<file path="src/rtl/stream_capture_mux.sv">
// Multi-channel stream capture: per-channel FIFOs drained round-robin into framed OUT_W-wide beats.
// Optional macro CAPTURE_BACKPRESSURE_EN drives ch_full_n from FIFO occupancy instead of tying it high.
module stream_capture_mux #(
  parameter int NUM_CH = 2,
  parameter int DATA_W = 32,
  parameter int DEPTH  = 16,
  parameter int OUT_W  = 4
) (
  input  logic                     ap_clk,
  input  logic                     ap_rst,
  input  logic [NUM_CH-1:0]        ch_write,
  input  logic [NUM_CH*DATA_W-1:0] ch_din,
  output logic [NUM_CH-1:0]        ch_full_n,
  output logic [OUT_W-1:0]         data_out,
  output logic                     data_valid,
  output logic                     data_sof,
  output logic                     probe_out
);

  localparam int BEATS  = DATA_W / OUT_W;
  localparam int PTR_W  = (DEPTH > 1) ? $clog2(DEPTH) : 1;
  localparam int CNT_W  = PTR_W + 1;
  localparam int CH_W   = (NUM_CH > 1) ? $clog2(NUM_CH) : 1;
  localparam int BCNT_W = (BEATS > 1) ? $clog2(BEATS) : 1;

  typedef enum logic [1:0] {IDLE, HDR, DATA} state_t;

  logic [NUM_CH-1:0]             nonempty;
  logic [NUM_CH-1:0]             full;
  logic [NUM_CH-1:0]             wr_acc;
  logic [NUM_CH-1:0]             wr_rej;
  logic [NUM_CH-1:0]             pop;
  logic [NUM_CH-1:0][DATA_W-1:0] head;

  // Stage p0: per-channel FIFOs; full is judged on the registered count, before any pop.
  for (genvar i = 0; i < NUM_CH; i++) begin : g_ch
    logic [DATA_W-1:0] mem [DEPTH];
    logic [PTR_W-1:0]  wr_ptr;
    logic [PTR_W-1:0]  rd_ptr;
    logic [CNT_W-1:0]  cnt;
    logic [CNT_W-1:0]  cnt_nxt;

    assign full[i]     = (cnt == CNT_W'(DEPTH));
    assign nonempty[i] = (cnt != '0);
    assign wr_acc[i]   = ch_write[i] & ~full[i];
    assign wr_rej[i]   = ch_write[i] & full[i];
    assign head[i]     = mem[rd_ptr];

    always_comb begin
      cnt_nxt = cnt;
      if (wr_acc[i] && !pop[i]) begin
        cnt_nxt = cnt + 1'b1;
      end else if (!wr_acc[i] && pop[i]) begin
        cnt_nxt = cnt - 1'b1;
      end
    end

    always_ff @(posedge ap_clk) begin
      if (ap_rst) begin
        wr_ptr <= '0;
        rd_ptr <= '0;
        cnt    <= '0;
      end else begin
        if (wr_acc[i]) wr_ptr <= wr_ptr + 1'b1;
        if (pop[i])    rd_ptr <= rd_ptr + 1'b1;
        cnt <= cnt_nxt;
      end
    end

    always_ff @(posedge ap_clk) begin
      if (wr_acc[i]) mem[wr_ptr] <= ch_din[i*DATA_W +: DATA_W];
    end

`ifdef CAPTURE_BACKPRESSURE_EN
    logic full_n_q;
    always_ff @(posedge ap_clk) begin
      if (ap_rst) full_n_q <= 1'b1;
      else        full_n_q <= (cnt_nxt != CNT_W'(DEPTH));
    end
    assign ch_full_n[i] = full_n_q;
`else
    assign ch_full_n[i] = 1'b1;
`endif
  end

  // Round-robin pick: first non-empty channel after the one served last.
  logic [CH_W-1:0] last_ch;
  logic [CH_W-1:0] sel;
  logic [CH_W-1:0] cand;
  logic            found;

  always_comb begin
    found = 1'b0;
    sel   = last_ch;
    cand  = '0;
    for (int k = 1; k <= NUM_CH; k++) begin
      cand = CH_W'((int'(last_ch) + k) % NUM_CH);
      if (!found && nonempty[cand]) begin
        found = 1'b1;
        sel   = cand;
      end
    end
  end

  // Stage p1: framing FSM and shift register feeding the registered pin outputs.
  state_t            state, state_nxt;
  logic [CH_W-1:0]   last_ch_nxt;
  logic [CH_W-1:0]   chan_p1, chan_nxt;
  logic [DATA_W-1:0] shreg_p1, shreg_nxt;
  logic [BCNT_W-1:0] beat_p1, beat_nxt;
  logic [OUT_W-1:0]  dout_nxt;
  logic              vld_nxt;
  logic              sof_nxt;

  always_comb begin
    state_nxt   = state;
    last_ch_nxt = last_ch;
    chan_nxt    = chan_p1;
    shreg_nxt   = shreg_p1;
    beat_nxt    = beat_p1;
    dout_nxt    = '0;
    vld_nxt     = 1'b0;
    sof_nxt     = 1'b0;
    pop         = '0;
    case (state)
      IDLE: begin
        if (found) begin
          pop[sel]    = 1'b1;
          shreg_nxt   = head[sel];
          chan_nxt    = sel;
          last_ch_nxt = sel;
          state_nxt   = HDR;
        end
      end
      HDR: begin
        dout_nxt  = OUT_W'(chan_p1);
        vld_nxt   = 1'b1;
        sof_nxt   = 1'b1;
        beat_nxt  = '0;
        state_nxt = DATA;
      end
      DATA: begin
        dout_nxt  = shreg_p1[DATA_W-1 -: OUT_W];
        vld_nxt   = 1'b1;
        shreg_nxt = shreg_p1 << OUT_W;
        beat_nxt  = beat_p1 + 1'b1;
        if (beat_p1 == BCNT_W'(BEATS - 1)) state_nxt = IDLE;
      end
      default: state_nxt = IDLE;
    endcase
  end

  always_ff @(posedge ap_clk) begin
    if (ap_rst) begin
      state      <= IDLE;
      last_ch    <= CH_W'(NUM_CH - 1);
      beat_p1    <= '0;
      data_out   <= '0;
      data_valid <= 1'b0;
      data_sof   <= 1'b0;
      probe_out  <= 1'b0;
    end else begin
      state      <= state_nxt;
      last_ch    <= last_ch_nxt;
      beat_p1    <= beat_nxt;
      data_out   <= dout_nxt;
      data_valid <= vld_nxt;
      data_sof   <= sof_nxt;
      if (|wr_rej) probe_out <= 1'b1;
    end
  end

  always_ff @(posedge ap_clk) begin
    chan_p1  <= chan_nxt;
    shreg_p1 <= shreg_nxt;
  end

endmodule

</file>
<file path="config.mk">
export PLATFORM = ihp-sg13g2
export DESIGN_NAME = stream_capture_mux
export DESIGN_NICKNAME = d
export VERILOG_FILES = /design/src/rtl/stream_capture_mux.sv
export SDC_FILE = /design/constraint.sdc
export NUM_CORES = 1
export LEC_CHECK = 0
export BUFFER_PORTS_ARGS = -buffer_cell sg13g2_buf_2
export CORE_MARGIN = 20
export CORE_UTILIZATION = 50
export CTS_CLUSTER_SIZE = 5
export DETAILED_ROUTE_END_ITERATION = 16
export HOLD_SLACK_MARGIN = 0.06
export PLACE_DENSITY_LB_ADDON = 0.08
export SYNTH_ARGS = -nofsm -noshare
export SYNTH_HDL_FRONTEND = slang
export SYNTH_SLANG_ARGS = --single-unit
</file>
<file path="constraint.sdc">
create_clock -name ap_clk -period 2.8 [get_ports ap_clk]
set_input_delay 0.56 -clock ap_clk [delete_from_list [all_inputs] [get_ports ap_clk]]
set_output_delay 0.56 -clock ap_clk [all_outputs]
set_load 0.1 [all_outputs]
</file>
# ---- Word-level counts from Yosys, hierarchy flattened
# Memory sizes are Yosys's and may differ from the RTL's. A register that Yosys moved wholly into a read port is not among the register bits.
# Index checks and enable logic that the tools add are counted.
dict set report word_totals {
  mem_bits_rw 1024
  elab_cells 103
  memories 2
  reg_bits 72
  output_inout_bits 9
}
dict set report op_classes {
  n_eq_ne 7
  order_cmp 4
  mux 35
  reduce_logical 23
  bitwise_logic 6
  add_sub_neg 11
}
# name words width read_ports rd_clocked_by_memory_dff write_ports line_no
set memory_table {}
lappend memory_table {{g_ch[0].mem} 16 32 1 1 1 37} ;# logic [DATA_W-1:0] mem [DEPTH];
lappend memory_table {{g_ch[1].mem} 16 32 1 1 1 37}
# cell count
set ops {}
lappend ops {{$mux W32} 3}
lappend ops {{$pmux W32 S2} 1}
lappend ops {{$mux W5} 4}
lappend ops {{$add A4 B1 Y4 const B} 4}
lappend ops {{$mux W4} 4}
lappend ops {{$mux W1} 15}
lappend ops {{$add A5 B1 Y5 const B} 2}
lappend ops {{$eq A5 B5 Y1 const B} 2}
lappend ops {{$reduce_bool A5 Y1} 2}
lappend ops {{$sub A5 B1 Y5 const B} 2}
lappend ops {{$mux W2} 4}
lappend ops {{$pmux W4 S2} 1}
lappend ops {{$reduce_bool A2 Y1} 4}
lappend ops {{$logic_and A1 B1 Y1} 6}
lappend ops {{$lt A1 B2 Y1 const B} 3}
lappend ops {{$pmux W2 S3} 1}
lappend ops {{$pmux W3 S2} 1}
lappend ops {{$reduce_and A2 Y1} 3}
lappend ops {{$logic_not A1 Y1} 5}
lappend ops {{$and A1 B1 Y1} 4}
lappend ops {{$ne A2 B2 Y1 const B} 2}
lappend ops {{$reduce_or A2 Y1} 2}
lappend ops {{$add A3 B1 Y3 const B} 1}
lappend ops {{$eq A3 B3 Y1 const B} 1}
lappend ops {{other kinds (7)} 9}

# ---- Logic depth before layout (Yosys ltp)
# Gate-level depths: netlist of run 1.
dict set report logic_depth {
  word_depth 16
  depth_mapped 11
  ltp_nobuf 5
}

# ---- Least setup slack after synthesis of run 1
# No wires, ideal clock.
dict set report synth_timing {
  path_kind {input to register}
  startpoint {input ch_write[0]}
  endpoint {memory g_ch[0].mem[15][14]}
  arrival_time_ns 1.396
  setup_ns 0.118
  t_required_ns 2.682
  path_slack_ns 1.286
  cell_stages 9
  path_buffers 4
  path_cell_list {inv_1 a21oi_1 buf_4 nand3_1 buf_8 or2_1 buf_8 buf_16 mux2_1}
}
dict set report synth_between {
  elab_chain_len 3
}
# item line_no
set synth_rtl {}
lappend synth_rtl {{start, declared} 11} ;# input logic [NUM_CH-1:0] ch_write,
lappend synth_rtl {{$and A1 B1 Y1} 45} ;# assign wr_acc[i] = ch_write[i] & ~full[i];
lappend synth_rtl {{$mux W1} 71} ;# if (wr_acc[i]) mem[wr_ptr] <= ch_din[i*DATA_W +: DATA_W];
lappend synth_rtl {{$mux W1 (implied by the code)} 71}
lappend synth_rtl {{end, declared} 37}
# Every way passes these cells.

# ---- Final worst setup path of run 1
dict set report layout_timing {
  startpoint {register g_ch[1].cnt[0]}
  endpoint {memory g_ch[1].mem[1][15]}
}
dict set report layout_between {
  elab_chain_len 5
}
# item line_no
set layout_rtl {}
lappend layout_rtl {{start, declared} 40} ;# logic [CNT_W-1:0] cnt;
lappend layout_rtl {{start signal, assigned} 66} ;# cnt <= cnt_nxt;
lappend layout_rtl {{$eq A5 B5 Y1} 43} ;# assign full[i] = (cnt == CNT_W'(DEPTH));
lappend layout_rtl {{$not A1 Y1} 45}
lappend layout_rtl {{$and A1 B1 Y1} 45}
lappend layout_rtl {{$mux W1} 71}
lappend layout_rtl {{$mux W1 (implied by the code)} 71}
lappend layout_rtl {{end, declared} 37}
# Every way passes these cells.

==> out/metrics.yaml, run 1 <==
status: "finished, violations left"
violations: "fanout limit"
drtIter0Drc: 1127
skew_ns: 0.0116
grt_pass1_wl_mm: 260
min_from: "shreg_p1[30]"
post-route-period-util_pct: 78.8
crit_fanout: 8
p_total_mw: 53.5
clk_latency_ns: 0.43
root_buffer: "buf_16"
max_freq_mhz: 453
p_leak_nw: 5640
via_per_inst: 5.92
yosysUniqueCellTypes: 34
yosys.area_share.simple_pct: 3.35
ys_warn_count: 1
dp.final_hpwl_mm: 130
highest_layer: "Metal5"
cts_sinks: 1104
synth_comb_area_leader: "multiplexers"
crit_chain: "or4_2, o21ai_1, nor3_2, nand2_1, buf_1, mux2_1"
fin_ws_ns: 0.594
grt_usage_pct: 9.90
final_common_cell: "mux2_1"
synthMuxAreaShare_pct: 32.2
layout_common_cells: "1226 x mux2_1, 1106 x tiehi, 1104 x dfrbpq_1"
cts_buffers: 270
area_delta_synth_final_pct: 19.5
drt_wl_total_mm: 176
rrSetupSlack_ns: 0.59
cts_buffer_depth: 4
wl_metal4_mm: 1.65
taps: 0
hold_class: "reg -> reg"
drv_fanout: 1
avgSynthCellArea_um2: 27.6
route.detailed.drc: 0
via_count: 29500
min_to: "data_out[2]"
worst-r2r-cell-count: 6
die_w_um: 478
die_h_um: 478
gp_congestion: 0.468
crit_path_end_kind: "register"
hold_buffers: 0
min_period_ns: 2.21
io_pins: 77
rows: 115
route.detailed.wl_per_inst_um: 35.3
critPathLaunchType: "register"
max_stage_delay_ns: 0.42
holdWs_ns: 0.284
pre_cts_ws_ns: 0.433
slew_viol_final: 0
antenna_found_initial: 0
p_per_area_nw_per_um2: 468
die_area_um2: 228000
antenna_cells: 0
drt_pass1_iterations: 4
grt_pass1_vias: 32800
ys.flop_type: "dfrbpq_1"
nNetsFinal: 5053
wl_metal3_mm: 80.3
max-cap-violations: 0
rsz0062_at_grt: "false"
r2r_end: "g_ch[1].mem[1][15]"
crit_type: "reg -> reg"
cp.arrival_ns: 2.51
fill_cells: 8798
fin_util_pct: 60.2
vdd_drop_max_mv: 7.95
syn_inst: 3464
core_area_um2: 190000
synthXorXnorAreaFrac_pct: 0.273
post_cts.repair.setup_buffers: 0
synth_compound_area_share_pct: 1.03
crit_family: "simple AND/OR/NAND/NOR gates"
hold_viol_final: 0
yosysSeqAreaShare_pct: 56.5
drt-metal2-wl_mm: 94.1
path_buf_inv: 1
cpMaxStageDelayCell: "o21ai_1"
worst-path-stages: 6
synthesis.area_um2: 95700
grt_overflow_total: 0
cts_resized: 0
r2r-start: "g_ch[1].cnt[0]"
path_clk_slew_ns: 0.02
tritoncts: "done"
yosys_register_bits: 1104
slew_headroom_pct: 73.7
drtAntennaViolNets: 0
worst_slew_pin_slew_ns: 0.659
fin_tns_setup_ns: 0
setup_viol: 0
grt_max_degree: 17
start_util_pct: 50.3
cp_data_required_time_ns: 3.10
port-buffer-count: 74
h-tree-depth: 5
drive_gt1_share_pct: 8.82
hold_depth: 1
[per-layer routing]
layer	global-route usage (%)	up-vias
Metal1	-	15700
Metal3	16.5	239
Metal4	0	2
Metal2	23.7	13600
Metal5	0	-
[state kept, by name, indices dropped and copies added, names as in the netlist, named ones only]
name and count:
g_ch.mem 1024, g_ch.cnt 10, last_ch 1, beat_p1 3, chan_p1 1, probe_out 1
g_ch.rd_ptr 8, g_ch.wr_ptr 8, state 2, shreg_p1 32, data_valid 1, data_sof 1
data_out 4
[stage by stage]
| step | area (um2) | std cells |
|---|---|---|
| CTS | 114000 | 4987 |
| global route | 114000 | 4987 |
| finish | 114000 | 4987 |
| global placement | 102000 | 4713 |
| detailed placement | 102000 | 4713 |
| floorplan | 104000 | 4569 |
[how the worst max path moves through the flow]
| stage | start | to | slack, ns |
|---|---|---|---|
| after detailed placement | ch_write[0] | g_ch[0].mem[11][7] | 0.43 |
| final | g_ch[1].cnt[0] | g_ch[1].mem[1][15] | 0.59 |
| after global placement | ch_write[0] | g_ch[0].mem[3][3] | 0.36 |
| after CTS | g_ch[1].cnt[0] | g_ch[1].mem[1][18] | 0.58 |
| after floorplan | ch_write[0] | g_ch[0].mem[15][14] | 1.29 |
| after global routing | g_ch[1].cnt[0] | g_ch[1].mem[5][20] | 0.45 |
[worst register-to-register path, stage by stage, from the launching register on]
cell      delay [ns]
dfrbpq_1        0.23
or4_2           0.32
o21ai_1         0.42
nor3_2          0.12
nand2_1         0.40
buf_1           0.37
mux2_1          0.23
[area by class of cell]
type	count	area, um2	area share [%]
Inverter	18	98.0	0.0857
Sequential cell	1104	54100	47.3
Timing Repair Buffer	562	4510	3.95
Multi-Input combinational cell	1923	35200	30.8
Clock buffer	273	12400	10.8
Clock inverter	1	5.44	0.00476
Tie cell	1106	8030	7.02
[cell families after synthesis]
group | count (synthesis)
buffers and inverters | 436
AOI/OAI and AO/OA | 97
DFF | 1104
muxes | 1450
other | 1
xor gates and xnor gates | 18
and+or+nand+nor | 358
[report_power, final]
group	switching [mW]	internal, mW	total (mW)
registers	1.04	25.2	26.2
clock network	5.71	14.1	19.8
logic	3.35	4.08	7.43
total	10.1	43.4	53.5
[cells in the mapped netlist, types with 6 or more instances]
library cell	number	share of area (%)
mux2_1	1226	23
nand2_1	76	0.58
nor2b_1	13	0.12
o21ai_1	24	0.23
nor4_1	8	0.091
dfrbpq_1	1104	57
nand3b_1	6	0.080
nand3_1	97	0.92
nor2_1	56	0.42
inv_1	18	0.10
nor3_1	15	0.14
a21oi_1	20	0.19
buf_2	52	0.49
xor2_1	7	0.11
buf_8	86	2.1
buf_1	191	1.4
a22oi_1	49	0.56
nand2b_1	14	0.13
xnor2_1	11	0.17
buf_4	53	0.80
mux4_1	224	8.9
and2_1	17	0.16
buf_16	36	1.7
nand4_1	39	0.44
Power figures use the tool's default switching activity.
==> inputs of run 2 (changes only) <==
--- a/config.mk
+++ b/config.mk
@@ -5,6 +5,7 @@
 export SDC_FILE = /design/constraint.sdc
 export NUM_CORES = 1
 export LEC_CHECK = 0
+export ABC_AREA = 1
 export BUFFER_PORTS_ARGS = -buffer_cell sg13g2_buf_2
 export CORE_MARGIN = 20
 export CORE_UTILIZATION = 50
==> constraint.sdc (replaced) <==
create_clock -name ap_clk -period 1.87 [get_ports ap_clk]
set_input_delay 0.374 -clock ap_clk [delete_from_list [all_inputs] [get_ports ap_clk]]
set_output_delay 0.374 -clock ap_clk [all_outputs]
set_load 0.1 [all_outputs]
==> run 2 against run 1 <==
Against the previous run:
- the run still ends with fanout limit unresolved
- register-to-register slack worse by 0.47 ns
- power rose by 51%
- maximum frequency is 26% higher
- first-iteration DRC count is 110% higher
- critical path type unchanged
- critical endpoint is now shreg_p1[9]
- largest cell class unchanged
- largest power group unchanged
==> out/metrics.yaml, run 2 <==
status: "finished, violations left"
violations: "fanout limit"
route.detailed.wl_per_inst_um: 27.3  # -23%
nNetsFinal: 7997  # +58%
p_per_area_nw_per_um2: 671  # +43%
fin_util_pct: 63.5  # +3.4 points
yosysMostFrequentCell: "o21ai_1"
drt-metal2-wl_mm: 117  # +24%
p_leak_nw: 5080  # -9.9%
via_count: 45900  # +55%
reg_top3: "g_ch.mem (1024), shreg_p1 (32), g_ch.cnt (10)"
syn_inst: 6085  # +76%
drv_fanout: 2  # +1
rrSetupSlack_ns: 0.12  # -0.47 ns
grt_pass1_wl_mm: 325  # +25%
route.detailed.drc: 0  # unchanged
die_area_um2: 228000  # about the same
fin_ws_ns: 0.120  # -0.474 ns
critPathLaunchType: "register"
fill_cells: 9735  # +11%
grt_usage_pct: 12.0  # +2.1 points
dp.final_hpwl_mm: 163  # +25%
rows: 115  # unchanged
drtIter0Drc: 2333  # +110%
ys_warn_count: 1  # unchanged
via_per_inst: 5.78  # -2.4%
crit_fanout: 8  # unchanged
fin_tns_setup_ns: 0  # unchanged
core_area_um2: 190000  # unchanged
yosys.area.top_type: "dfrbpq_1"
gp_congestion: 0.475  # +1.6%
wl_metal3_mm: 92.4  # +15%
area_delta_synth_final_pct: 26.1
cp-endpoint: "shreg_p1[9]"
avgSynthCellArea_um2: 15.7  # -43%
port-buffer-count: 74  # unchanged
taps: 0  # unchanged
path_clk_slew_ns: 0.02  # about the same
pre_cts_ws_ns: -0.162  # -0.595 ns
die_w_um: 478  # about the same
drive_gt1_share_pct: 8.30  # -0.53 points
worst-r2r-cell-count: 11  # +5
cp.arrival_ns: 2.04  # -0.47 ns
r2r_end: "shreg_p1[9]"
cts_sinks: 1104  # unchanged
crit_path_end_kind: "register"
io_pins: 77  # unchanged
drt_wl_total_mm: 217  # +23%
vdd_drop_max_mv: 71.4  # +800%
multi_input_area_um2: 34900  # -0.91%
post-route-period-util_pct: 93.6  # +15 points
wl_metal4_mm: 7.99  # +380%
ys.flop_type: "dfrbpq_1"
layout_common_cells: "1320 x o21ai_1, 1116 x nand2_1, 1106 x tiehi"
max-cap-violations: 0  # unchanged
skew_ns: 0.0109  # -0.000654 ns
cp_data_required_time_ns: 2.16  # -0.94 ns
slew_viol_final: 0  # unchanged
hold_viol_final: 0  # unchanged
antenna_found_initial: 2  # +2
grt_overflow_total: 0  # unchanged
clk_latency_ns: 0.43  # about the same
worst_slew_pin_slew_ns: 0.437  # -0.222 ns
start_util_pct: 50.4  # about the same
yosysUniqueCellTypes: 33  # -2.9%
min_period_ns: 1.75  # -0.456 ns
synthTopCellsByCount: "1320 x o21ai_1, 1118 x nand2_1, 1104 x dfrbpq_1"
grt_pass1_vias: 45300  # +38%
root_buffer: "buf_16"
tritoncts: "done"
max_freq_mhz: 572  # +26%
setup_viol: 0  # unchanged
final_common_cell: "o21ai_1"
yosysSeqAreaShare_pct: 56.5  # about the same
die_h_um: 478  # about the same
largest_reg_flops: 1024  # unchanged
crit_type: "reg -> reg"
slew_headroom_pct: 82.6  # +8.8 points
yosys-top-cells-area: "dfrbpq_1 56%, o21ai_1 13%, nand2_1 8.5%"
rsz0062_at_grt: "true"
grt_max_degree: 17  # unchanged
regMostFlops: "g_ch.mem"
yosys_register_bits: 1104  # unchanged
hold_class: "in -> reg"
drt_pass1_iterations: 5  # +1
post_cts.repair.setup_buffers: 0  # unchanged
cts_buffer_depth: 4  # unchanged
register_area_um2: 54100  # unchanged
synth_top_area_share_pct: 56.5  # about the same
drtAntennaViolNets: 0  # unchanged
h-tree-depth: 5  # unchanged
cts_buffers: 270  # unchanged
synthesis.area_um2: 95700  # about the same
[run 2: worst max-delay path: stages (launching register included)]
cell and delay (ns):
dfrbpq_1 0.20, buf_2 0.18, buf_8 0.13, buf_1 0.21, buf_2 0.22, a21oi_1 0.06
o21ai_1 0.06, nand3_1 0.09, nand3_1 0.08, buf_2 0.09, a21o_1 0.20, nand3_1 0.10
[run 2: what timing repair did]
action | CTS | global route
resized for setup | 2 | 13
endpoints found under the setup margin | 8 | 42
hold buffers | 28 | 0
hold endpoints to repair | 28 | 0
[run 2: worst min-delay path by stage]
stage,to,depth (start not counted),from,slack [ns]
finish,state[0],2,ap_rst,0.16
global route,g_ch[1].mem[15][7],3,ch_din[39],0.07
CTS,g_ch[1].mem[15][7],3,ch_din[39],0.07
detailed placement,register,1,g_ch[0].rd_ptr[3],0.28
global placement,g_ch[1].mem[12][14],2,g_ch[1].mem[12][14],0.27
floorplan,register,1,g_ch[1].rd_ptr[3],0.26
[run 2: logic make-up after synthesis]
logic type / count (synthesis) / share of synthesized area [%]
AND/OR/NAND/NOR: 2304 / 19.4
AO/OA/AOI/OAI: 1756 / 16.9
flip-flops: 1104 / 56.5
buffers and inverters: 909 / 7.07
multiplexers: 6 / 0.114
XOR/XNOR: 5 / 0.0758
other: 1 / 0.00758
[run 2: power by group]
| group | internal (mW) | total (mW) | switching [mW] |
|---|---|---|---|
| Sequential | 37.1 | 38.5 | 1.38 |
| Combinational | 4.77 | 12.7 | 7.91 |
| Clock | 21.2 | 29.8 | 8.67 |
[run 2: final cells by class]
cell class | instances | area share, %
Sequential cell | 1104 | 44.8
Timing Repair Buffer | 1013 | 7.67
Clock inverter | 1 | 0.00451
Multi-Input combinational cell | 4071 | 28.9
Tie cell | 1106 | 6.65
Antenna cell | 6 | 0.0271
Inverter | 363 | 1.67
Clock buffer | 273 | 10.3
[run 2: per-stage QoR]
| stage | total power, mW | hold WS [ns] | instance area [um2] | cells |
|---|---|---|---|---|
| 6_report | 81.0 | 0.164 | 121000 | 7937 |
| 5_1_grt | 83.8 | 0.0704 | 121000 | 7932 |
| 4_1_cts | 81.0 | 0.0692 | 121000 | 7931 |
| 3_5_place_dp | 51.2 | 0.278 | 108000 | 7629 |
| 3_3_place_gp | 50.9 | 0.274 | 108000 | 7627 |
| 2_1_floorplan | 46.4 | 0.257 | 104000 | 7190 |
[run 2: per-layer routing]
metal   share of wire [%]  track usage, %
Metal4                3.7           0.261
Metal5              0.022               0
Metal3                 43            18.6
Metal2                 54            30.4
==> inputs of run 3 (changes only) <==
--- a/config.mk
+++ b/config.mk
@@ -11,6 +11,7 @@
 export CORE_UTILIZATION = 50
 export CTS_CLUSTER_SIZE = 5
 export DETAILED_ROUTE_END_ITERATION = 16
+export GPL_TIMING_DRIVEN = 0
 export HOLD_SLACK_MARGIN = 0.06
 export PLACE_DENSITY_LB_ADDON = 0.08
 export SYNTH_ARGS = -nofsm -noshare
==> constraint.sdc (replaced) <==
create_clock -name ap_clk -period 1.87 [get_ports ap_clk]
set_input_delay 0.187 -clock ap_clk [delete_from_list [all_inputs] [get_ports ap_clk]]
set_output_delay 0.187 -clock ap_clk [all_outputs]
set_load 0.1 [all_outputs]
==> run 3 against run 2 <==
Against the previous run:
- the flow finishes with violations (fanout limit, setup timing)
- clock skew is 0.00088 ns higher
- register-to-register slack worse by 0.16 ns
- via count increased by 20%
- core utilization rose by 2.7 points
- power up 6.0%
- critical endpoint is now shreg_p1[19]
- largest cell class unchanged
==> out/metrics.yaml, run 3 (synthesis gave the netlist of run 2 again) <==
drt_pass1_iterations: 5  # unchanged
post-route-cell-area_um2: 126000  # +4.3%
crit_path_end_kind: "register"
crit_chain: "inv_4, buf_2, buf_2, buf_1, buf_2, nand3_1, nand3_1, a21o_2, nand3b_1"
route.detailed.drc: 0  # unchanged
gp_congestion: 0.587  # +23%
antenna_found_initial: 0  # -2
cts_sinks: 1104  # unchanged
area_delta_synth_final_pct: 31.5
max_freq_mhz: 523  # -8.6%
reg_top3: "g_ch.mem (1024), shreg_p1 (32), g_ch.cnt (10)"
h-tree-depth: 5  # unchanged
fill_cells: 9330  # -4.2%
cts_buffers: 270  # unchanged
fin_tns_setup_ns: -0.197  # -0.197 ns
port-buffer-count: 73  # -1.4%
layout_common_cells: "1320 x o21ai_1, 1116 x nand2_1, 1106 x tiehi"
p_per_area_nw_per_um2: 682  # +1.7%
io_pins: 77  # unchanged
slew_headroom_pct: 80.5  # -2.0 points
status: "finished, violations left"
critPathLaunchType: "register"
crit_fanout: 8  # unchanged
grt_pass1_vias: 49700  # +9.8%
worst_slew_pin_slew_ns: 0.489  # +0.0513 ns
slew_viol_final: 0  # unchanged
post-route-period-util_pct: 102  # +8.8 points
hold_viol_final: 0  # unchanged
taps: 0  # unchanged
drv_fanout: 1  # -1
largest_reg_flops: 1024  # unchanged
grt_pass1_wl_mm: 474  # +46%
drtIter0Drc: 6283  # +170%
path_clk_slew_ns: 0.02  # about the same
route.detailed.wl_per_inst_um: 43.8  # +60%
grt_max_degree: 17  # unchanged
crit_top_cell: "buf_2"
violations: "fanout limit, setup timing"
via_per_inst: 6.74  # +17%
crit_family: "buffers and inverters"
die_h_um: 478  # unchanged
max-cap-violations: 0  # unchanged
via_count: 54900  # +20%
p_leak_nw: 4910  # -3.3%
drt_wl_total_mm: 356  # +64%
min_period_ns: 1.91  # +0.164 ns
cp.arrival_ns: 2.22  # +0.18 ns
skew_ns: 0.0118  # +0.000882 ns
cpMaxStageDelayCell: "dfrbpq_2"
die_area_um2: 228000  # unchanged
max_stage_delay_ns: 0.25  # +0.03 ns
pre_cts_ws_ns: -1.16  # -0.999 ns
cp_data_required_time_ns: 2.17  # about the same
regMostFlops: "g_ch.mem"
fin_util_pct: 66.2  # +2.7 points
path_buf_inv: 5  # unchanged
antenna_cells: 0  # -6
hold_class: "in -> reg"
cts_buffer_depth: 4  # unchanged
crit_type: "reg -> reg"
nNetsFinal: 8200  # +2.5%
drtAntennaViolNets: 0  # unchanged
fin_ws_ns: -0.0436  # -0.164 ns
grt_usage_pct: 19.5  # +7.4 points
drive_gt1_share_pct: 15.2  # +6.9 points
start_util_pct: 50.4  # unchanged
dp.final_hpwl_mm: 281  # +72%
die_w_um: 478  # unchanged
placed_area_um2: 108000  # +0.30%
rows: 115  # unchanged
setup_viol: 8  # +8
tritoncts: "done"
final_common_cell: "o21ai_1"
core_area_um2: 190000  # unchanged
vdd_drop_max_mv: 22.7  # -68%
clk_latency_ns: 0.44  # about the same
rsz0062_at_grt: "true"
root_buffer: "buf_16"
grt_overflow_total: 0  # unchanged
-- run 3: changes by cell type in the layout (fill, tap and decap cells not counted), sizes merged --
cell,previous run,this run
antennanp,6,0
buf,1258,1422
dlygate4sd3,28,67
-- run 3: metrics by stage --
stage	total power, mW	cells	hold WS [ns]
floorplan	46.4	7190	0.257
global placement	52.1	7263	0.274
detailed placement	53.5	7770	0.278
CTS	84.3	8113	0.0602
global route	87.7	8134	0.0694
finish	85.9	8134	0.176
-- run 3: timing repair --
item                       in CTS  in global routing
hold endpoints to repair      356                  1
gates resized for setup       637                328
hold buffers                   66                  1
pin swaps                      47                 52
setup buffers                   8                 20
setup endpoints to repair     773                888
-- run 3: worst paths after layout --
| kind | cells after the start | startpoint | slack, ns | endpoint |
|---|---|---|---|---|
| max | 9 | register | -0.04 | shreg_p1[19] |
| min | 3 | ch_din[26] | 0.18 | g_ch[0].mem[2][26] |
| min reg2reg | 1 | g_ch[0].rd_ptr[3] | 0.29 | g_ch[0].rd_ptr[3] |
| max reg2reg | 9 | register | -0.04 | shreg_p1[19] |
-- run 3: area by class of cell --
| class | count | area [um2] | area share (%) |
|---|---|---|---|
| sequential | 1104 | 54100 | 43.0 |
| clock inverter | 1 | 5.44 | 0.00432 |
| timing repair buffer | 675 | 8770 | 6.97 |
| clock buffer | 273 | 12400 | 9.84 |
| buffer | 541 | 5580 | 4.43 |
| tie | 1106 | 8030 | 6.38 |
| inverter | 363 | 2040 | 1.62 |
| multi-input combinational | 4071 | 35000 | 27.8 |
-- run 3: report_power, final --
part | internal (mW) | switching, mW
Combinational | 5.90 | 11.4
Sequential | 37.1 | 1.35
Clock | 21.2 | 9.00
Total | 64.1 | 21.7
-- run 3: routing by layer --
layer   part of all wire, %  GRT usage (%)  wire, um
Metal2                   43           46.3    152000
Metal3                   39           27.8    139000
Metal4                   18           6.11     62700
Metal5                 0.69         0.0856      2460
-- run 3: worst register-to-register path: stages (launching register included) --
cell,delay [ns]
dfrbpq_2,0.25
inv_4,0.13
buf_2,0.18
buf_2,0.22
buf_1,0.22
buf_2,0.23
nand3_1,0.23
nand3_1,0.10
a21o_2,0.15
nand3b_1,0.09
